File: src/rtl/spi_master_multi.sv
`default_nettype none
// +----------------------------------------------------------------------------+
// | Module      : spi_master_multi                                             |
// | Description : SPI master, NUM_SLAVES chip selects, all CPOL/CPHA modes,     |
// |               run-time SCLK divider. Optional SPI_LSB_FIRST_EN adds the     |
// |               lsb_first port for run-time bit-order selection.              |
// | Revision    : 1.0 - initial release                                        |
// +----------------------------------------------------------------------------+
module spi_master_multi #(
   parameter int NUM_SLAVES = 4,
   parameter int DATA_W     = 32,
   parameter int DVSR_W     = 4,
   localparam int SEL_W     = $clog2(NUM_SLAVES) | 1
) (
   input  logic                  clk,
   input  logic                  reset,
   input  logic                  start,
   input  logic [SEL_W-1:0]      slave_sel,
   input  logic                  cpol,
   input  logic                  cpha,
   input  logic [DVSR_W-1:0]     dvsr,
   input  logic [DATA_W-1:0]     tx_data,
`ifdef SPI_LSB_FIRST_EN
   input  logic                  lsb_first,
`endif
   output logic [DATA_W-1:0]     rx_data,
   output logic                  busy,
   output logic                  done,
   output logic                  sel_err,
   output logic                  sclk,
   output logic                  mosi,
   input  logic [NUM_SLAVES-1:0] miso,
   output logic [NUM_SLAVES-1:0] cs_n
);

   localparam int BIT_W = $clog2(DATA_W);

   typedef enum logic [1:0] {
      ST_IDLE  = 2'd0,
      ST_P0    = 2'd1,
      ST_P1    = 2'd2,
      ST_TRAIL = 2'd3
   } state_t;

   state_t              r_state, w_state_nxt;
   logic [DVSR_W-1:0]   r_cnt, w_cnt_nxt;
   logic [BIT_W-1:0]    r_bit, w_bit_nxt;
   logic [SEL_W-1:0]    r_sel, w_sel_nxt;
   logic                r_cpol, w_cpol_nxt;
   logic                r_cpha, w_cpha_nxt;
   logic [DVSR_W-1:0]   r_dvsr, w_dvsr_nxt;
   logic                r_lsb, w_lsb_nxt;
   logic [DATA_W-1:0]   r_txsh, w_txsh_nxt;
   logic [DATA_W-1:0]   r_rxsh, w_rxsh_nxt;
   logic [DATA_W-1:0]   r_rx, w_rx_nxt;
   logic                r_busy, w_busy_nxt;
   logic                r_done, w_done_nxt;
   logic                r_err, w_err_nxt;
   logic                r_sclk, w_sclk_nxt;
   logic                r_mosi, w_mosi_nxt;
   logic [NUM_SLAVES-1:0] r_cs_n, w_cs_n_nxt;

   logic                w_lsb_in;
   logic                w_sel_ok;
   logic                w_tick;
   logic                w_last;
   logic                w_miso_bit;
   logic [NUM_SLAVES-1:0] w_cs_dec;
   logic                w_in_first;
   logic [DATA_W-1:0]   w_in_shifted;
   logic                w_tx_first;
   logic [DATA_W-1:0]   w_tx_shifted;
   logic [DATA_W-1:0]   w_rx_shifted;

`ifdef SPI_LSB_FIRST_EN
   assign w_lsb_in = lsb_first;
`else
   assign w_lsb_in = 1'b0;
`endif

   assign w_sel_ok = ({1'b0, slave_sel} < (SEL_W+1)'(NUM_SLAVES));
   assign w_tick   = (r_cnt == '0);
   assign w_last   = (r_bit == BIT_W'(DATA_W - 1));

   // The first bit goes straight from tx_data when it must appear on the accept edge.
   assign w_in_first   = w_lsb_in ? tx_data[0] : tx_data[DATA_W-1];
   assign w_in_shifted = w_lsb_in ? (tx_data >> 1) : (tx_data << 1);
   assign w_tx_first   = r_lsb ? r_txsh[0] : r_txsh[DATA_W-1];
   assign w_tx_shifted = r_lsb ? (r_txsh >> 1) : (r_txsh << 1);
   assign w_rx_shifted = r_lsb ? {w_miso_bit, r_rxsh[DATA_W-1:1]}
                               : {r_rxsh[DATA_W-2:0], w_miso_bit};

   always_comb begin
      w_miso_bit = 1'b0;
      w_cs_dec   = '1;
      for (int i = 0; i < NUM_SLAVES; i++) begin
         if (r_sel == SEL_W'(i)) w_miso_bit = miso[i];
         if (slave_sel == SEL_W'(i)) w_cs_dec[i] = 1'b0;
      end
   end

   always_comb begin
      w_state_nxt = r_state;
      w_cnt_nxt   = r_cnt;
      w_bit_nxt   = r_bit;
      w_sel_nxt   = r_sel;
      w_cpol_nxt  = r_cpol;
      w_cpha_nxt  = r_cpha;
      w_dvsr_nxt  = r_dvsr;
      w_lsb_nxt   = r_lsb;
      w_txsh_nxt  = r_txsh;
      w_rxsh_nxt  = r_rxsh;
      w_rx_nxt    = r_rx;
      w_busy_nxt  = r_busy;
      w_done_nxt  = 1'b0;
      w_err_nxt   = 1'b0;
      w_sclk_nxt  = r_sclk;
      w_mosi_nxt  = r_mosi;
      w_cs_n_nxt  = r_cs_n;

      case (r_state)
         ST_IDLE: begin
            w_sclk_nxt = cpol;
            w_mosi_nxt = 1'b0;
            w_busy_nxt = 1'b0;
            w_cs_n_nxt = '1;
            if (start) begin
               if (w_sel_ok) begin
                  w_state_nxt = ST_P0;
                  w_cnt_nxt   = dvsr;
                  w_bit_nxt   = '0;
                  w_sel_nxt   = slave_sel;
                  w_cpol_nxt  = cpol;
                  w_cpha_nxt  = cpha;
                  w_dvsr_nxt  = dvsr;
                  w_lsb_nxt   = w_lsb_in;
                  w_rxsh_nxt  = '0;
                  w_busy_nxt  = 1'b1;
                  w_cs_n_nxt  = w_cs_dec;
                  if (!cpha) begin
                     w_mosi_nxt = w_in_first;
                     w_txsh_nxt = w_in_shifted;
                  end else begin
                     w_txsh_nxt = tx_data;
                  end
               end else begin
                  w_err_nxt = 1'b1;
               end
            end
         end

         ST_P0: begin
            if (w_tick) begin
               w_state_nxt = ST_P1;
               w_cnt_nxt   = r_dvsr;
               w_sclk_nxt  = ~r_cpol;
               if (!r_cpha) begin
                  w_rxsh_nxt = w_rx_shifted;
               end else begin
                  w_mosi_nxt = w_tx_first;
                  w_txsh_nxt = w_tx_shifted;
               end
            end else begin
               w_cnt_nxt = r_cnt - 1'b1;
            end
         end

         ST_P1: begin
            if (w_tick) begin
               w_cnt_nxt  = r_dvsr;
               w_sclk_nxt = r_cpol;
               if (r_cpha) w_rxsh_nxt = w_rx_shifted;
               if (w_last) begin
                  w_state_nxt = ST_TRAIL;
               end else begin
                  w_state_nxt = ST_P0;
                  w_bit_nxt   = r_bit + 1'b1;
                  if (!r_cpha) begin
                     w_mosi_nxt = w_tx_first;
                     w_txsh_nxt = w_tx_shifted;
                  end
               end
            end else begin
               w_cnt_nxt = r_cnt - 1'b1;
            end
         end

         ST_TRAIL: begin
            if (w_tick) begin
               w_state_nxt = ST_IDLE;
               w_cs_n_nxt  = '1;
               w_busy_nxt  = 1'b0;
               w_done_nxt  = 1'b1;
               w_rx_nxt    = r_rxsh;
               w_mosi_nxt  = 1'b0;
            end else begin
               w_cnt_nxt = r_cnt - 1'b1;
            end
         end

         default: w_state_nxt = ST_IDLE;
      endcase
   end

   always_ff @(posedge clk) begin
      if (reset) begin
         r_state <= ST_IDLE;
         r_cnt   <= '0;
         r_bit   <= '0;
         r_sel   <= '0;
         r_cpol  <= 1'b0;
         r_cpha  <= 1'b0;
         r_dvsr  <= '0;
         r_lsb   <= 1'b0;
         r_txsh  <= '0;
         r_rxsh  <= '0;
         r_rx    <= '0;
         r_busy  <= 1'b0;
         r_done  <= 1'b0;
         r_err   <= 1'b0;
         r_sclk  <= 1'b0;
         r_mosi  <= 1'b0;
         r_cs_n  <= '1;
      end else begin
         r_state <= w_state_nxt;
         r_cnt   <= w_cnt_nxt;
         r_bit   <= w_bit_nxt;
         r_sel   <= w_sel_nxt;
         r_cpol  <= w_cpol_nxt;
         r_cpha  <= w_cpha_nxt;
         r_dvsr  <= w_dvsr_nxt;
         r_lsb   <= w_lsb_nxt;
         r_txsh  <= w_txsh_nxt;
         r_rxsh  <= w_rxsh_nxt;
         r_rx    <= w_rx_nxt;
         r_busy  <= w_busy_nxt;
         r_done  <= w_done_nxt;
         r_err   <= w_err_nxt;
         r_sclk  <= w_sclk_nxt;
         r_mosi  <= w_mosi_nxt;
         r_cs_n  <= w_cs_n_nxt;
      end
   end

   assign rx_data = r_rx;
   assign busy    = r_busy;
   assign done    = r_done;
   assign sel_err = r_err;
   assign sclk    = r_sclk;
   assign mosi    = r_mosi;
   assign cs_n    = r_cs_n;

endmodule
`default_nettype wire

File: config.mk
export PLATFORM = asap7
export DESIGN_NAME = spi_master_multi
export DESIGN_NICKNAME = d
export VERILOG_FILES = /design/src/rtl/spi_master_multi.sv
export SDC_FILE = /design/constraint.sdc
export NUM_CORES = 1
export LEC_CHECK = 0
export BUFFER_PORTS_ARGS = -buffer_cell BUFx2_ASAP7_75t_R
export CAP_MARGIN = 20
export CORE_ASPECT_RATIO = 1.5
export CORE_MARGIN = 1.5
export CORE_UTILIZATION = 50
export CORNER = TC
export DETAILED_ROUTE_END_ITERATION = 8
export HOLD_SLACK_MARGIN = 8.0
export PLACE_DENSITY = 0.82
export SLEW_MARGIN = 20
export SYNTH_ARGS = -nofsm -noshare
export SYNTH_HDL_FRONTEND = slang
export SYNTH_SLANG_ARGS = --single-unit
File: constraint.sdc
# times in ps, capacitances in fF
create_clock -name clk -period 397 [get_ports clk]
set_input_delay 59.55 -clock clk [delete_from_list [all_inputs] [get_ports clk]]
set_output_delay 59.55 -clock clk [all_outputs]
set_load 5 [all_outputs]
==> impl_results.md, run 1 <==
* Int Pwr at 0.937 mW
* Leak pwr at 100 nW
* Syn-to-layout area delta at 13.7%
* Sequential power share at 34.6%
* Root Driver: BUFx4
* Crit path buf inv count at 2
* Layout cell share with drive strength beyond 1 at 38.7%
* Top Layer Used: M5
* Worst min path class: in -> reg
* Crit-path slowest cell: DFFHQNx1
* First-pass GRT wire length at 2750 um
* N_diodes at 0
* H-Tree Depth at 4
* Main synth FF type: DFFHQNx1
* Post-synth ARST share at 0%
* Most common cell on crit path: BUFx3
* GRT overflow at 0
* WL/cell at between 1.5 and 2 um
* Post-layout nets at between 900 and 1k
* IO Count at 89
* Routed M3 length at 843 um
* M2 WL at 610 um
* Final setup viols at 0
* FF/Latch Area at between 30 and 40 um^2
* Worst-path cell chain: AND4x1 -> BUFx3 -> NAND2x1 -> BUFx3 -> OA211x2
* CTS tree: done
* CTS Buf Count at 17
* Clock skew at 7.79 ps
* Max Slew Vio Count at 0
* Wire length on M4 at 135 um
* Most frequent cells in the layout: INVx1, DFFHQNx1, OA211x2
* RSZ-0062 raised after global routing: no
* Post-CTS Setup Bufs at 0
* Die Wd at 14.1 um
* Largest net degree at the start of global routing at 116
* Clk buf depth at 2
* NetSw at 0.459 mW
* Placed Cells at 951
* Largest family of logic cells by synthesized area: compound AO/OA/AOI/OAI gates
* Net Sw Frac at 32.9%
* Sequential area share after synthesis at 39.3%
* Library cells used by synthesis at 32
* Die height at 19.7 um
* Complex-gate fraction of the synthesized area at 27.7%
* Commonest non-fill, non-tap cell in the layout: INVx1
* Post-synthesis register bit count at 125
* Syn. warnings at 1
* CTS clock-pin slew for the worst setup and hold paths at 16 ps
* Clock tree sinks at 125
* HPWL Detailed at 1130 um
* Pwr dens at 13,200 nW/um^2
* Kind of critical path: reg -> reg
* Final Critical Period at 347 ps
* Slew @ Worst Pin at 184 ps
* Final core utilization at 57.8%
* Largest delay share family, worst path: buffers and inverters
* Fill count at 954
* Final Hold Fails at 0
* Synth Cell Area at 92.8 um^2
* DRC viols at 0
* Worst VDD drop at between 6 and 7 mV
* Post-Layout Cell Count at 990
* First DRT Iteration DRCs at 201
* Crit-path max FO at 44
* Total Die Area at 278 um^2
* Status: completed
* Initial Utilization at around half
* Fmax at slightly below 3000 MHz
* Simple-gate share of the synthesized area at 19.8%
* Worst Path Required at 471 ps
* Syn avg cell area at 0.118 um^2
* Arrival time at the worst endpoint at around 420 ps
* Nature of the critical path endpoint: flop
* DRT Wirelength at approximately 1700 um
* Mapped Cells at 786
* Critical path's largest stage delay at between 70 and 80 ps
* Port buffer count at 88
* Setup tns final at 0 ps
* Vias in the first global route at roughly 6.3k
* Later-pin clock latency in the skew report at 85 ps
* Fraction of the mapped netlist area in adder cells at 0%
* # rows at 61
* Comb power frac at 34.3%
* Footprint of the multi-input gates at 44.3 um^2
* Max Cap Viol at 0
* RePlAce Congestion at 0.506
* Post-Syn Nets at 834
* Gr usage total at 7.35%
* Routed vias/inst at 6.68
* Post-DRT Antenna Nets at 0
* Post_cts resized at 0
* Relative slew slack at 42.5%
* Core footprint at 182 um^2
* Final Cycle Share at between 80% and 90%
* DR pass1 iterations at 4
* Post-synthesis xor/xnor area fraction at 0.346%
* CP Launch Type: flop
* Via count at 6,618
* Clk pwr share at 31.1%
## kinds of logic after synthesis
family                 after synthesis
AND/OR/NAND/NOR                    201
XOR/XNOR                             2
buffers and inverters              216
AO/OA/AOI/OAI                      242
flip-flops                         125
## layer usage
layer / vias to the layer above / track usage, %
M1: 2753 / -
M6: 0 / 0
M7: - / 0
M5: 0 / 2.67
M3: 281 / 15.1
M2: 3514 / 15.3
M4: 70 / 2.83
## cell usage after synthesis, types with 2 or more instances
library cell  number  area, um^2
AND2x2            37        3.24
AND3x1            39        3.41
AND4x1             7       0.714
AND5x1             6       0.700
AO21x1            79        6.91
AO221x1            2       0.292
AO32x1             3       0.350
AOI211x1           2       0.350
AOI21x1            5       0.583
BUFx12f            3       0.787
BUFx2             43        3.13
BUFx3             12        1.05
DFFHQNx1         125        36.5
INVx1            157        6.87
NAND2x1           85        7.44
NAND3x1            2       0.321
NOR2x1             7       0.612
OA211x2          110        12.8
OA21x2            37        3.78
OAI21x1            2       0.233
OR2x2              5       0.437
OR3x1              4       0.350
OR5x1              5       0.583
## final cells by class
cell class / instances / area share (%)
Timing Repair Buffer: 109 / 8.06
Tap cell: 122 / 3.37
Clock inverter: 5 / 0.429
Inverter: 157 / 6.53
Sequential cell: 125 / 34.6
Multi-Input combinational cell: 445 / 42.0
Clock buffer: 27 / 4.99
## flip-flops by register name (all words and copies together), names as in the netlist, 3 cells and up
name / count
r_rxsh: 32
r_txsh: 32
rx_data: 32
r_bit: 5
cs_n: 4
r_cnt: 4
r_dvsr: 4
r_sel: 3
## stage by stage
| step | setup WS, ps | power [mW] | hold slack, ps | instance area [um^2] |
|---|---|---|---|---|
| 2_1_floorplan | 111 | 0.943 | 52.1 | 92.8 |
| 3_3_place_gp | 62.4 | 0.968 | 53.5 | 99.2 |
| 3_5_place_dp | 59.1 | 0.972 | 53.9 | 99.2 |
| 4_1_cts | 50.8 | 1.40 | 8.15 | 105 |
| 5_1_grt | 38.4 | 1.44 | 8.63 | 105 |
| 6_report | 49.9 | 1.40 | 9.40 | 105 |
## power groups by stage
stage	sequential, mW	combinational [mW]	clock [mW]
finish	0.483	0.478	0.434
global route	0.485	0.502	0.450
CTS	0.483	0.479	0.438
detailed placement	0.494	0.477	0
global placement	0.495	0.473	0
floorplan	0.490	0.453	0
## what timing repair did
item                                   CTS  global route
hold buffers                             2             5
endpoints found under the hold margin    1             5
setup endpoints to repair                0             0
## final timing paths
check / from / to / slack [ps] / cells after the start
hold reg to reg: r_sel[2] / r_sel[2] / 54 / 1
setup / recovery: r_cnt[3] / rx_data[27] / 50 / 5
setup reg to reg: r_cnt[3] / rx_data[27] / 50 / 5
hold / removal: reset / r_cnt[2] / 9 / 2
Note: power is estimated with default switching activity, not from simulation.
==> run 2: changes to the inputs <==
--- a/config.mk
+++ b/config.mk
@@ -12,6 +12,7 @@
 export CORE_UTILIZATION = 50
 export CORNER = TC
 export DETAILED_ROUTE_END_ITERATION = 8
+export GPL_TIMING_DRIVEN = 0
 export HOLD_SLACK_MARGIN = 8.0
 export PLACE_DENSITY = 0.82
 export SLEW_MARGIN = 20
==> constraint.sdc (replaced) <==
# times in ps, capacitances in fF
create_clock -name clk -period 389 [get_ports clk]
set_input_delay 58.35 -clock clk [delete_from_list [all_inputs] [get_ports clk]]
set_output_delay 58.35 -clock clk [all_outputs]
set_load 5 [all_outputs]
==> run 2 against run 1 <==
Effect of this change: first-iteration DRC count grew 1.5%; maximum frequency grew 8.0%; utilization grew 2.1 points; clock power grew 10%.
==> impl_results.md, run 2 (synthesis results as in run 1) <==
* Status: completed
* RSZ-0062 raised after global routing: no
* Place WS at 71.9 ps (+12.7 ps)
* Pwr dens at 13,800 nW/um^2 (+4.5%)
* First DRT Iteration DRCs at 204 (+1.5%)
* Commonest non-fill, non-tap cell in the layout: INVx1
* Critical path's largest stage delay at 68 ps (-2 ps)
* Final setup viols at 0 (unchanged)
* Final core utilization at 60.0% (+2.1 points)
* Layout cell share with drive strength beyond 1 at 41.6% (+2.8 points)
* Worst Path Required at 463 ps (-8 ps)
* Via count at 6,929 (+4.7%)
* Root Driver: BUFx4
* Vias in the first global route at 6,523 (+3.5%)
* Setup tns final at 0 ps (unchanged)
* Worst-path cell chain: BUFx3 -> NOR2x1 -> NAND2x1 -> NAND2x1 -> AO221x1 -> OA211x2
* PnR worst setup slack at 67.6 ps (+17.7 ps)
* Arrival time at the worst endpoint at 396 ps (-25 ps)
* Wire length on M4 at 151 um (+12%)
* Post-DRT Antenna Nets at 0 (unchanged)
* Max Cap Viol at 0 (unchanged)
* IO Count at 89 (unchanged)
* Clock skew at 5.07 ps (-2.72 ps)
* Final Hold Fails at 0 (unchanged)
* Clk buf depth at 2 (unchanged)
* WL/cell at 1.82 um (+9.0%)
* Largest net degree at the start of global routing at 17 (-85%)
* Die height at 19.7 um (unchanged)
* Total Die Area at 278 um^2 (unchanged)
* DRC viols at 0 (unchanged)
* Routed M3 length at 1010 um (+19%)
* DRT Wirelength at 1880 um (+14%)
* N_diodes at 0 (unchanged)
* DR pass1 iterations at 4 (unchanged)
* Most common cell on crit path: NAND2x1
* Core footprint at 182 um^2 (unchanged)
* Post-CTS Setup Bufs at 0 (unchanged)
* Final Cycle Share at 82.6% (-4.8 points)
* Setup crit start: r_state[1]
* Clock tree sinks at 125 (unchanged)
* Crit-path slowest cell: DFFHQNx1
* Syn-to-layout area delta at 17.9%
* Post_cts resized at 0 (unchanged)
* Most frequent cells in the layout: INVx1, BUFx2, DFFHQNx1
* CP Depth at 6 (+1)
* # rows at 61 (unchanged)
* CP Launch Type: flop
* Crit path buf inv count at 1 (-1)
* Gr usage total at 8.28% (+0.93 points)
* HPWL Detailed at 1390 um (+23%)
* Worst reg2reg path depth at 6 (+1)
* Die Wd at 14.1 um (unchanged)
* Worst VDD drop at 5.93 mV (-6.4%)
* Routed vias/inst at 6.70 (+0.24%)
* Relative slew slack at 71.3% (+29 points)
* Worst min path class: in -> reg
* Reg2Reg Launch Point: r_state[1]
* Final Critical Period at 321 ps (-25.7 ps)
* First-pass GRT wire length at 3040 um (+11%)
* Post-layout nets at 947 (+4.9%)
* CTS Buf Count at 17 (unchanged)
* Initial Utilization at 50.9% (unchanged)
* Kind of critical path: reg -> reg
* Hold WS at 12.5 ps (+3.09 ps)
* Crit-path max FO at 10 (-77%)
* M2 WL at 665 um (+9.0%)
* Later-pin clock latency in the skew report at 83 ps (-2 ps)
* CTS tree: done
* Critical R2R Capture: r_cnt[0]
* CTS clock-pin slew for the worst setup and hold paths at 14 ps (about the same)
* Fill count at 977 (+2.4%)
* Max Slew Vio Count at 0 (unchanged)
* Fmax at 3110 MHz (+8.0%)
* Port buffer count at 87 (-1.1%)
* Leak pwr at 105 nW (+5.1%)
* FF-to-FF setup slack at 68 ps (+18 ps)
* Hold-fix buffers, CTS at 2 (unchanged)
* GRT overflow at 0 (unchanged)
* Nature of the critical path endpoint: flop
* Largest delay share family, worst path: simple AND/OR/NAND/NOR gates
* Slew @ Worst Pin at 92.0 ps (-92.1 ps)
* H-Tree Depth at 4 (unchanged)
* Worst setup path endpoint: r_cnt[0]
* RePlAce Congestion at 0.515 (+1.7%)
[run 2: worst min-delay path by stage]
stage	startpoint	to	depth (start not counted)
floorplan	r_sel[2]	r_sel[2]	1
global placement	r_sel[2]	r_sel[2]	1
detailed placement	r_sel[2]	r_sel[2]	1
CTS	dvsr[3]	r_dvsr[3]	2
finish	reset	r_bit[0]	3
global route	reset	r_bit[0]	3
[run 2: worst register-to-register path: cells and delay by family, from the launching register on]
| kind | cells | stage delay, ps |
|---|---|---|
| simple gates | 3 | 137 |
| flops | 1 | 68 |
| buf+inv | 1 | 38 |
| compound gates | 2 | 70 |
[run 2: through the flow]
step           total power, mW  area, um^2  instances
2_1_floorplan            0.963        92.8        786
3_3_place_gp              1.04         103        995
3_5_place_dp              1.04         103        995
4_1_cts                   1.51         109       1029
5_1_grt                   1.55         109       1034
6_report                  1.51         109       1034
[run 2: area by class of cell]
class / instances / area [um^2] / area share (%)
sequential: 125 / 36.5 / 33.3
buffer: 59 / 5.12 / 4.68
clock inverter: 4 / 0.335 / 0.307
timing repair buffer: 94 / 6.85 / 6.27
tap: 122 / 3.56 / 3.25
multi-input combinational: 445 / 44.3 / 40.5
inverter: 157 / 6.87 / 6.28
clock buffer: 28 / 5.83 / 5.33
[run 2: routing by layer]
| metal | up-vias | GRT usage, % | part of all wire, % |
|---|---|---|---|
| M1 | 2841 | - | - |
| M2 | 3645 | 17.2 | 35 |
| M3 | 367 | 18.1 | 53 |
| M4 | 76 | 2.35 | 8.0 |
| M5 | 0 | 2.34 | 3.2 |
| M6 | 0 | 0 | 0 |
| M7 | - | 0 | 0 |
[run 2: power breakdown]
| part | switching, mW | leakage, nW | internal [mW] | total, mW |
|---|---|---|---|---|
| Clock | 0.163 | 9.13 | 0.316 | 0.478 |
| Combinational | 0.297 | 68.5 | 0.245 | 0.542 |
| Sequential | 0.0294 | 27.6 | 0.463 | 0.493 |
| Total | 0.489 | 105 | 1.02 | 1.51 |
==> run 3: changes to the inputs <==
==> constraint.sdc (replaced) <==
# times in ps, capacitances in fF
create_clock -name clk -period 337 [get_ports clk]
set_input_delay 50.55 -clock clk [delete_from_list [all_inputs] [get_ports clk]]
set_output_delay 50.55 -clock clk [all_outputs]
set_load 5 [all_outputs]
==> run 3 against run 2 <==
Effect of this change: combinational power rose by 15%; register-to-register slack got worse by 52 ps; via count rose by 0.79%; maximum frequency fell by 0.11%; highest routed layer unchanged.
==> impl_results.md, run 3 (synthesis results as in run 1) <==
* Clock tree sinks at 125 (unchanged)
* DRC viols at 0 (unchanged)
* CP Depth at 6 (unchanged)
* CTS tree: done
* Syn-to-layout area delta at 18.3%
* Max Cap Viol at 0 (unchanged)
* RSZ-0062 raised after global routing: no
* HPWL Detailed at 1390 um (unchanged)
* Top Layer Used: M5
* Reg2Reg Launch Point: r_state[1]
* Post-layout nets at 952 (+0.53%)
* Dpl cell area at 103 um^2 (unchanged)
* Status: completed
* Place WS at 19.9 ps (-52.0 ps)
* Worst setup path endpoint: r_cnt[0]
* Setup crit start: r_state[1]
* PnR worst setup slack at 15.3 ps (-52.4 ps)
* Layout cell share with drive strength beyond 1 at 41.9% (+0.32 points)
* Die height at 19.7 um (unchanged)
* Routed M3 length at 1010 um (about the same)
* Commonest non-fill, non-tap cell in the layout: INVx1
* Relative slew slack at 71.7% (+0.39 points)
* Fin area at 110 um^2 (+0.33%)
* Crit-path slowest cell: DFFHQNx1
* First-pass GRT wire length at 3060 um (+0.43%)
* Final Critical Period at 322 ps (+0.354 ps)
* Fmax at 3110 MHz (-0.11%)
* Fill count at 975 (-0.20%)
* Crit-path max FO at 10 (unchanged)
* Largest net degree at the start of global routing at 17 (unchanged)
* Most common cell on crit path: NAND2x1
* FF/Latch Area at 36.5 um^2 (unchanged)
* Final setup viols at 0 (unchanged)
* Gr usage total at 8.30% (+0.020 points)
* Root Driver: BUFx4
* N_diodes at 0 (unchanged)
* FF-to-FF setup slack at 15 ps (-52 ps)
* Arrival time at the worst endpoint at 396 ps (about the same)
* CTS clock-pin slew for the worst setup and hold paths at 15 ps (about the same)
* Setup tns final at 0 ps (unchanged)
* First DRT Iteration DRCs at 181 (-11%)
* CP Launch Type: flop
* Worst min path class: in -> reg
* Final Cycle Share at 95.5% (+13 points)
* Clk buf depth at 2 (unchanged)
* Crit path buf inv count at 1 (unchanged)
* H-Tree Depth at 4 (unchanged)
* Most frequent cells in the layout: INVx1, BUFx2, DFFHQNx1
* IO Count at 89 (unchanged)
* Initial Utilization at 50.9% (unchanged)
* Via count at 6,984 (+0.79%)
* Worst Path Required at 411 ps (-52 ps)
* Leak pwr at 106 nW (+0.32%)
* Kind of critical path: reg -> reg
* RePlAce Congestion at 0.515 (unchanged)
* Later-pin clock latency in the skew report at 83 ps (about the same)
* Post-CTS Setup Bufs at 0 (unchanged)
* GRT overflow at 0 (unchanged)
* Worst reg2reg path depth at 6 (unchanged)
* Vias in the first global route at 6,574 (+0.78%)
* Port buffer count at 87 (unchanged)
* Overall Power at 1.75 mW (+15%)
* Worst VDD drop at 6.83 mV (+15%)
* Max Slew Vio Count at 0 (unchanged)
* Post_cts resized at 0 (unchanged)
* WL/cell at 1.81 um (-0.53%)
* Slew @ Worst Pin at 90.7 ps (-1.26 ps)
* Critical path's largest stage delay at 69 ps (about the same)
* Footprint of the multi-input gates at 44.3 um^2 (unchanged)
* Post-DRT Antenna Nets at 0 (unchanged)
* Total Die Area at 278 um^2 (unchanged)
* Pwr dens at 15,900 nW/um^2 (+15%)
* DR pass1 iterations at 4 (unchanged)
* Nature of the critical path endpoint: flop
* Clock skew at 4.93 ps (-0.145 ps)
* M2 WL at 663 um (-0.30%)
* CTS Buf Count at 17 (unchanged)
* Die Wd at 14.1 um (unchanged)
* DRT Wirelength at 1880 um (about the same)
* Largest delay share family, worst path: simple AND/OR/NAND/NOR gates
* Worst-path cell chain: BUFx3 -> NOR2x1 -> NAND2x1 -> NAND2x1 -> AO221x1 -> OA211x2
* Critical R2R Capture: r_cnt[0]
* Routed vias/inst at 6.72 (+0.31%)
* Core footprint at 182 um^2 (unchanged)
* # rows at 61 (unchanged)
* Wire length on M4 at 148 um (-2.0%)
* Final Hold Fails at 0 (unchanged)
==> run 3: changes by cell type in the layout (fill, tap and decap cells not counted) <==
cell and delta:
BUFx2 +5
==> run 3: power breakdown <==
| part | switching, mW | internal, mW | leakage (nW) |
|---|---|---|---|
| combinational | 0.343 | 0.283 | 68.9 |
| sequential | 0.0340 | 0.535 | 27.6 |
| clock | 0.187 | 0.364 | 9.13 |
| total | 0.564 | 1.18 | 106 |
==> run 3: layout make-up <==
cell class,instances,share of cell area (%)
multi-input cells,445,40.4
flip-flops and latches,125,33.2
plain buffers,59,4.67
repair buffers,99,6.58
clock buffers,28,5.32
well taps,122,3.24
clock inverters,4,0.306
inverters,157,6.26
==> run 3: worst min path at each step <==
stage                     startpoint  endpoint  slack [ps]  cells after the start
after floorplan             r_sel[2]  r_sel[2]          52                      1
after CTS                      start   sel_err           9                      3
final                           cpol    r_cpol          18                      3
after global routing            cpol    r_cpol          15                      3
after global placement      r_sel[2]  r_sel[2]          54                      1
after detailed placement    r_sel[2]  r_sel[2]          53                      1
==> run 3: routing by layer <==
layer | vias up | track usage, %
M1 | 2851 | -
M2 | 3687 | 17.3
M3 | 369 | 18.1
M4 | 77 | 2.31
M5 | 0 | 2.40
M6 | 0 | 0
M7 | - | 0
==> run 3: through the flow <==
| stage | hold slack [ps] | std cells | utilization (%) |
|---|---|---|---|
| detailed placement | 53.5 | 995 | 56.3 |
| global route | 15.5 | 1039 | 60.2 |
| finish | 18.0 | 1039 | 60.2 |
| global placement | 54.1 | 995 | 56.3 |
| floorplan | 52.1 | 786 | - |
| CTS | 8.89 | 1037 | 60.1 |
==> run 3: timing repair <==
action / CTS / global route
hold endpoints to repair: 8 / 2
hold buffers: 10 / 2
endpoints found under the setup margin: 0 / 0
==> run 3: worst reg2reg max path, stage by stage (launching register included) <==
cell and delay, ps:
DFFHQNx1 69, BUFx3 38, NOR2x1 46, NAND2x1 66, NAND2x1 24, AO221x1 34
OA211x2 36
